**src/rtl/ticket_issuer_pkg.sv**
```systemverilog
// Shared ticket/queue definitions: issue FSM encoding
// and ticket-number wrap helpers.
package ticket_issuer_pkg;

  typedef enum logic [1:0] {
    S_IDLE  = 2'd0,
    S_ISSUE = 2'd1,
    S_HOLD  = 2'd2
  } state_t;

  localparam int TKT_FIRST = 1;

  // Last ticket before wrapping back to TKT_FIRST
  function automatic int tkt_last(input int w);
    return (1 << w) - 1;
  endfunction

endpackage

```
**src/rtl/req_fifo.sv**
```systemverilog
// Request buffer: registered occupancy, head visible
// combinationally, push into a full buffer only alongside a pop.
module req_fifo
  import ticket_issuer_pkg::*;
#(
  parameter int W = 8,
  parameter int D = 2
) (
  input  logic                       clk,
  input  logic                       rst_n,
  input  logic                       push,
  input  logic                       pop,
  input  logic [W-1:0]               din,
  output logic [W-1:0]               dout,
  output logic [$clog2(D+1)-1:0]     cnt,
  output logic                       full,
  output logic                       empty
);

  localparam int AW = (D > 1) ? $clog2(D) : 1;
  localparam int CW = $clog2(D + 1);

  logic [W-1:0]  mem [D];
  logic [AW-1:0] rp;
  logic [AW-1:0] wp;
  logic          do_pop;
  logic          do_push;

  function automatic logic [AW-1:0] nxt(input logic [AW-1:0] p);
    return (p == AW'(D - 1)) ? '0 : p + 1'b1;
  endfunction

  assign empty   = (cnt == '0);
  assign full    = (cnt == CW'(D));
  assign do_pop  = pop && !empty;
  assign do_push = push && (!full || do_pop);
  assign dout    = mem[rp];

  always_ff @(posedge clk or posedge rst_n) begin
    if (rst_n) begin
      rp  <= '0;
      wp  <= '0;
      cnt <= '0;
    end else begin
      if (do_push) wp <= nxt(wp);
      if (do_pop)  rp <= nxt(rp);
      if (do_push && !do_pop)
        cnt <= cnt + 1'b1;
      else if (do_pop && !do_push)
        cnt <= cnt - 1'b1;
    end
  end

  always_ff @(posedge clk) begin
    if (do_push) mem[wp] <= din;
  end

endmodule

```
**src/rtl/ticket_issuer.sv**
```systemverilog
// Kiosk ticket issuer: numbers accepted requests, buffers
// them and paces one-cycle customer pulses with a hold gap.
module ticket_issuer
  import ticket_issuer_pkg::*;
#(
  parameter int DT_SZ = 4,
  parameter int QDEP  = 2,
  parameter int GAP   = 1
) (
  input  logic                      clk,
  input  logic                      rst_n,
  input  logic                      req,
  input  logic [DT_SZ-1:0]          req_time,
  input  logic                      issue_en,
  output logic                      out_valid,
  output logic [DT_SZ-1:0]          out_num,
  output logic [DT_SZ-1:0]          out_time,
  output logic [$clog2(QDEP+1)-1:0] pend_cnt,
  output logic                      rej,
  output logic                      ovf
);

  localparam int GW = (GAP > 1) ? $clog2(GAP) : 1;

  state_t               st;
  logic [GW-1:0]        hcnt;
  logic [DT_SZ-1:0]     tkt;
  logic [2*DT_SZ-1:0]   head;
  logic                 full;
  logic                 empty;
  logic                 good;
  logic                 pop;
  logic                 acc;

  assign good = req && (req_time != '0);
  // The issued entry stays at the head until ISSUE ends
  assign pop  = (st == S_ISSUE);
  assign acc  = good && (!full || pop);

  req_fifo #(
    .W (2 * DT_SZ),
    .D (QDEP)
  ) u_fifo (
    .clk   (clk),
    .rst_n (rst_n),
    .push  (acc),
    .pop   (pop),
    .din   ({tkt, req_time}),
    .dout  (head),
    .cnt   (pend_cnt),
    .full  (full),
    .empty (empty)
  );

  always_ff @(posedge clk or posedge rst_n) begin
    if (rst_n) begin
      st        <= S_IDLE;
      hcnt      <= '0;
      tkt       <= DT_SZ'(TKT_FIRST);
      out_valid <= 1'b0;
      out_num   <= '0;
      out_time  <= '0;
      rej       <= 1'b0;
      ovf       <= 1'b0;
    end else begin
      rej       <= req && !acc;
      out_valid <= 1'b0;
      out_num   <= '0;
      out_time  <= '0;
      if (good && full && !pop) ovf <= 1'b1;
      if (acc) begin
        if (int'(tkt) == tkt_last(DT_SZ))
          tkt <= DT_SZ'(TKT_FIRST);
        else
          tkt <= tkt + 1'b1;
      end
      unique case (st)
        S_IDLE: begin
          // Empty buffer: issue straight from the incoming request
          if (issue_en && (!empty || acc)) begin
            st        <= S_ISSUE;
            out_valid <= 1'b1;
            {out_num, out_time} <= empty ? {tkt, req_time} : head;
          end
        end
        S_ISSUE: begin
          hcnt <= '0;
          st   <= (GAP == 0) ? S_IDLE : S_HOLD;
        end
        S_HOLD: begin
          if (int'(hcnt) >= GAP - 1)
            st <= S_IDLE;
          else
            hcnt <= hcnt + 1'b1;
        end
        default: st <= S_IDLE;
      endcase
    end
  end

endmodule

```
**config.mk**
```make
export PLATFORM = ihp-sg13g2
export DESIGN_NAME = ticket_issuer
export DESIGN_NICKNAME = d
export VERILOG_FILES = /design/src/rtl/ticket_issuer_pkg.sv /design/src/rtl/req_fifo.sv /design/src/rtl/ticket_issuer.sv
export SDC_FILE = /design/constraint.sdc
export NUM_CORES = 1
export LEC_CHECK = 0
export BUFFER_PORTS_ARGS = -buffer_cell sg13g2_buf_1
export CORE_UTILIZATION = 56
export DETAILED_ROUTE_END_ITERATION = 12
export PLACE_DENSITY = 0.8
export SLEW_MARGIN = 20
export SYNTH_ARGS = -nofsm -noshare
export SYNTH_HDL_FRONTEND = slang
export SYNTH_HIERARCHICAL = 1
export SYNTH_SLANG_ARGS = --single-unit
```
**constraint.sdc**
```tcl
create_clock -name clk -period 3.9 [get_ports clk]
set_clock_uncertainty 0.15 [all_clocks]
set_input_delay 0.195 -clock clk [delete_from_list [all_inputs] [get_ports clk]]
set_output_delay 0.195 -clock clk [all_outputs]
set_load 0.02 [all_outputs]
```
Yosys cells after proc, flatten, opt, wreduce, memory -nomap -nowiden
Memories as Yosys holds them, arrays and structs flattened.
Cells that the tools add are included.
{"block": "word_totals", "latch_bits": 0, "output_inout_bits": 13, "reg_bits": 21, "elab_cells": 59, "mem_bits_rw": 16, "mem_bits_ro": 0, "n_memories": 1, "inputBits": 8}
{"block": "classes", "magnitude_cmp": 0, "n_bitwise": 0, "mul": 0, "n_mux": 16, "n_addsub": 5, "div": 0, "shift": 0, "eq_ne": 4, "reduce_logical": 23}
{"name": "u_fifo.mem", "depth": 2, "word_bits": 8, "rd": 1, "rd_clocked_by_memory_dff": 0, "write_ports": 1, "line": "req_fifo.sv:23", "rtl": "logic [W-1:0] mem [D];"}
{"cell": "2-to-1 mux 4 bit", "count": 5}
{"cell": "logical AND 1 bit", "count": 10}
{"cell": "2-to-1 mux 8 bit", "count": 1}
{"cell": "logical NOT 1 bit", "count": 6}
{"cell": "2-to-1 mux 1 bit", "count": 6}
{"cell": "2-to-1 mux 2 bit", "count": 3}
{"cell": "adder 4 x 1 -> 4 bit, second input constant", "count": 1}
{"cell": "== test 4 x 1 -> 1 bit, second input constant", "count": 1}
{"cell": "logical NOT 2 bit", "count": 2}
{"cell": "one-hot mux 2 bit (2 select lines)", "count": 1}
{"cell": "nonzero test 4 bit", "count": 1}
{"cell": "logical OR 1 bit", "count": 3}
{"cell": "adder 1 bit, second input constant", "count": 2}
{"cell": "adder 2 x 1 -> 2 bit, second input constant", "count": 1}
{"cell": "== test 2 x 1 -> 1 bit, second input constant", "count": 1}
{"cell": "== test 2 bit, second input constant", "count": 1}
{"cell": "inequality test 2 bit, second input constant", "count": 1}
{"cell": "nonzero test 2 bit", "count": 1}
{"cell": "subtractor 2 x 1 -> 2 bit, second input constant", "count": 1}

Depth between registers and ports, before layout
{"block": "logic_depth", "depth_word": 9, "ltp_mapped": 8}

Cells and area by module
The synthesis kept the hierarchy.
{"mod": "req_fifo", "n_inst": 1, "seq_area_each_um2": 979.8, "cells_each": 71, "area_each_um2": 1680.1}
{"mod": "ticket_issuer", "n_inst": 1, "seq_area_each_um2": 832.8, "cells_each": 72, "area_each_um2": 1339.0}

Worst setup path before layout
No wires, ideal clock.
{"block": "synth_timing", "kind": "reg2reg", "start": "register u_fifo.cnt[0]", "end": "memory u_fifo.mem[0][0]", "path_buffers": 2, "setup_ps": 118, "stages_incl_launch_ff": 9, "synth_period_minus_slack_ps": 1495, "slack_ps": 2405, "t_arrival_ps": 1227, "cell_sequence": "dfrbpq_1 > nand2b_2 > inv_1 > a221oi_1 > buf_2 > nor2b_1 > o21ai_1 > buf_4 > mux2_1"}
{"block": "synth_via", "elab_chain_cells": 7, "elab_cells_between_ends": 11, "classes_between": "eq/ne: 1; mux: 2; reduce/logical: 8"}
{"element": "start, declared", "line": "req_fifo.sv:15", "rtl": "output logic [$clog2(D+1)-1:0] cnt,"}
{"element": "start signal, assigned", "line": "req_fifo.sv:48", "rtl": "cnt <= cnt + 1'b1;"}
{"element": "start signal, assigned", "line": "req_fifo.sv:50", "rtl": "cnt <= cnt - 1'b1;"}
{"element": "== test 2 bit", "line": "req_fifo.sv:34", "rtl": "assign full = (cnt == CW'(D));"}
{"element": "named net full", "line": "ticket_issuer.sv:29", "rtl": "logic full;"}
{"element": "logical NOT 1 bit", "line": "ticket_issuer.sv:38", "rtl": "assign acc = good && (!full || pop);"}
{"element": "logical OR 1 bit", "line": "ticket_issuer.sv:38"}
{"element": "logical AND 1 bit", "line": "ticket_issuer.sv:38"}
{"element": "named net acc", "line": "ticket_issuer.sv:33", "rtl": "logic acc;"}
{"element": "logical AND 1 bit", "line": "req_fifo.sv:36", "rtl": "assign do_push = push && (!full || do_pop);"}
{"element": "2-to-1 mux 1 bit", "line": "req_fifo.sv:55", "rtl": "if (do_push) mem[wp] <= din;"}
{"element": "2-to-1 mux 1 bit (not written as such)", "line": "req_fifo.sv:55"}
{"element": "end, declared", "line": "req_fifo.sv:23"}
The timed path passes the listed nets, and every way through them passes these cells.

Worst setup path after layout
{"block": "layout_timing", "start": "register u_fifo.cnt[0]", "end": "memory u_fifo.mem[0][2]"}
{"block": "layout_via", "elab_chain_cells": 7, "elab_cells_between_ends": 11, "classes_between": "eq/ne: 1; mux: 2; reduce/logical: 8"}
{"element": "== test 2 bit (*)", "line": "req_fifo.sv:34"}
{"element": "named net full", "line": "ticket_issuer.sv:29"}
{"element": "logical NOT 1 bit (*)", "line": "req_fifo.sv:36, ticket_issuer.sv:38"}
{"element": "logical OR 1 bit", "line": "ticket_issuer.sv:38"}
{"element": "logical AND 1 bit", "line": "ticket_issuer.sv:38"}
{"element": "logical AND 1 bit (*)", "line": "req_fifo.sv:36"}
{"element": "2-to-1 mux 1 bit (*)", "line": "req_fifo.sv:55"}
{"element": "2-to-1 mux 1 bit (not written as such) (*)", "line": "req_fifo.sv:55"}
Mark *: on every way through the listed nets, which the timed path passes. The rest lies on a longest branch.

==> results_dict.tcl <==
set metrics [dict create \
    cts_max_level 3 \
    post-dp-hpwl_um 3400 \
    cts-buffers-inserted 9 \
    final_common_cell "dfrbpq_1" \
    layout-drive-gt1-share 0.0570 \
    synthTopCellsByArea "dfrbpq_1, mux2_1, a21oi_1" \
    crit_chain "nand2b_2 -> inv_1 -> a221oi_1 -> buf_1 -> nor2b_1 -> o21ai_1 -> mux2_1" \
    crit_path_top_delay_cell "o21ai_1" \
    core_um2 5240 \
    worst_slew_pin_slew_ns 0.639 \
    p_seq_frac 0.597 \
    rows 19 \
    syn_avg_cell_area_um2 21.1 \
    fin_tns_setup_ns 0 \
    p_leak_nw 131 \
    critPathRequiredTime_ns 3.85 \
    cellPowerDensity_nw_per_um2 405 \
    ys_ff_latch 37 \
    cts_hold_buf 0 \
    drc_errors 0 \
    arrival_ns 1.77 \
    min_path_cells 3 \
    netlist_area_um2 3020 \
    synth_comb_area_leader "multiplexers" \
    slew_headroom 0.745 \
    synth_compound_area_frac 0.0595 \
    crit_fanout 8 \
    start_kind "flip-flop" \
    clock_latency_ns 0.22 \
    max_freq_ghz 0.548 \
    fillers 260 \
    synthCells 143 \
    cts_root_buf "buf_4" \
    maxCapViolCount 0 \
    max_stage_delay_ns 0.31 \
    final_cell_mix "dfrbpq_1, buf_1, mux2_1, tiehi" \
    yosys.area.top_type_share 0.600 \
    internal_power_mw 1.05 \
    syn_to_final_growth_pct 13.2 \
    diodes 0 \
    antenna_found_initial 0 \
    fin_total_pwr_mw 1.39 \
    ioPinCount 21 \
    synth-simple-area-share 0.127 \
    finalHoldViolCount 0 \
    clockBufferDepth 2 \
    cts_setup_buffers 0 \
    synth_warnings 4 \
    grt_usage 0.0583 \
    clkPwrFrac 0.123 \
    cts_tree "built" \
    hold_class "in -> reg" \
    die_area_um2 11800 \
    layout.nets 200 \
    postRouteAntennaNets 0 \
    ff2ff_path_depth 7 \
    synth_xor_area_frac 0.0240 \
    finalSetupViolCount 0 \
    muxShareOfSynthArea 0.150 \
    drv_fanout 0 \
    gr-total-overflow 0 \
    path_class "reg -> reg" \
    status "finished clean" \
    p_sw_frac 0.246 \
    comb_power_share 0.280 \
    timing.rr.end "u_fifo/mem[0][2]$_DFFE_PP_" \
    viasPerCell 5.72 \
    cts_resized 0 \
    r2r_setup_slack_ns 2.08 \
    start_util 0.576 \
    clk_pin_slew_ns 0.04 \
    yosys.area.top_type "dfrbpq_1" \
    grt_max_degree 9 \
    hold_end "out_time[2]$_DFF_PP0_" \
    die_h_um 108 \
    routed_wl_um 4420 \
    r2r-start "u_fifo/cnt[0]$_DFFE_PP0P_" \
    cts.sinks 37 \
    min-delay-start "req_time[2]" \
    avgRoutedWirePerCell_um 22.9 \
    die_x_um 108 \
    rsz0062_at_grt "no" \
    end_kind "flip-flop" \
    via_count 1103 \
    p_sw_uw 341 \
    ir_worst_vdd_mv 2.35 \
    place_congestion 0.473 \
    tap_cells 0 \
    grt_pass1_vias 1142 \
    grt_pass1_wl_um 7350 \
    dr.pass1.iters 4 \
    yosysUniqueCellTypes 22 \
    slew_violations 0 \
    drt-initial-drc-count 76 \
    period_share 0.468 \
    min_period_ns 1.82 \
    synth-seq-area-share 0.600 \
    portBuffers 20 \
]
-- state kept, by name, indices dropped and copies added (netlist names), 2 cells and up --
name and cells:
u_fifo/mem 16, out_num 4, out_time 4, tkt 4, st 2, u_fifo/cnt 2
-- through the flow --
| step | setup WS [ns] | area, um^2 | hold slack [ns] | utilization | cells |
|---|---|---|---|---|---|
| after global routing | 1.93 | 3420 | 0.0467 | 0.652 | 193 |
| after floorplan | 2.41 | 3130 | 0.118 | - | 158 |
| after CTS | 2.07 | 3420 | 0.0380 | 0.652 | 193 |
| final | 2.08 | 3420 | 0.0512 | 0.652 | 193 |
| after global placement | 2.19 | 3270 | 0.122 | 0.624 | 181 |
| after detailed placement | 2.09 | 3270 | 0.124 | 0.624 | 181 |
-- kinds of logic (layout without fill, tap and decap cells) --
logic type / Yosys count / in the layout
AO/OA/AOI/OAI: 19 / 19
XOR/XNOR: 5 / 5
buffers and inverters: 14 / 49
flip-flops: 37 / 37
multiplexers: 25 / 25
other: 1 / 16
AND/OR/NAND/NOR: 42 / 42
-- worst max path at each step --
| stage | start | end | cells after the start |
|---|---|---|---|
| finish | u_fifo/cnt[0]$_DFFE_PP0P_ | u_fifo/mem[0][2]$_DFFE_PP_ | 7 |
| global route | u_fifo/cnt[0]$_DFFE_PP0P_ | u_fifo/mem[0][2]$_DFFE_PP_ | 7 |
| CTS | u_fifo/cnt[0]$_DFFE_PP0P_ | u_fifo/mem[0][2]$_DFFE_PP_ | 7 |
| detailed placement | u_fifo/cnt[0]$_DFFE_PP0P_ | u_fifo/mem[0][2]$_DFFE_PP_ | 7 |
| global placement | u_fifo/cnt[0]$_DFFE_PP0P_ | u_fifo/mem[0][0]$_DFFE_PP_ | 7 |
| floorplan | u_fifo/cnt[0]$_DFFE_PP0P_ | u_fifo/mem[0][0]$_DFFE_PP_ | 8 |
-- worst max-delay path: cells and delay by family, from the launching register on --
family                 cells  cell delay, ns
AOI/OAI and AO/OA          2            0.57
buffers and inverters      2            0.23
DFF                        1            0.25
muxes                      1            0.21
and+or+nand+nor            2            0.28
-- power by group through the flow --
stage	logic (mW)	registers (mW)	clock network [mW]
2_1_floorplan	0.287	0.838	0
3_3_place_gp	0.376	0.829	0
3_5_place_dp	0.387	0.836	0
4_1_cts	0.390	0.829	0.174
5_1_grt	0.430	0.842	0.187
6_report	0.388	0.828	0.170
-- layout make-up --
type,count,area [um^2],share of cell area
Clock inverter,3,16.3,0.00478
Inverter,9,49.0,0.0143
Multi-Input combinational cell,91,1090,0.319
Tie cell,16,116,0.0340
Clock buffer,9,131,0.0382
Sequential cell,37,1810,0.530
Timing Repair Buffer,28,203,0.0594
-- Yosys cell counts --
master	number
buf_4	3
buf_2	1
nand2_1	4
nand4_1	4
inv_1	9
mux2_1	25
nor2b_1	3
buf_1	1
a22oi_1	1
or3_1	1
tiehi	1
nor2_1	6
dfrbpq_1	37
nand2b_2	2
and2_1	3
nand2b_1	11
or2_1	1
a21oi_1	12
a221oi_1	1
nand3_1	7
o21ai_1	5
xnor2_1	5
-- layer usage --
metal   track usage  vias up  routed length, um
Metal1            -      600                  -
Metal2        0.157      491               2450
Metal3       0.0860       12               1920
Metal4            0        0                 50
Metal5            0        -                  0
(Power assumes the default switching activity.)
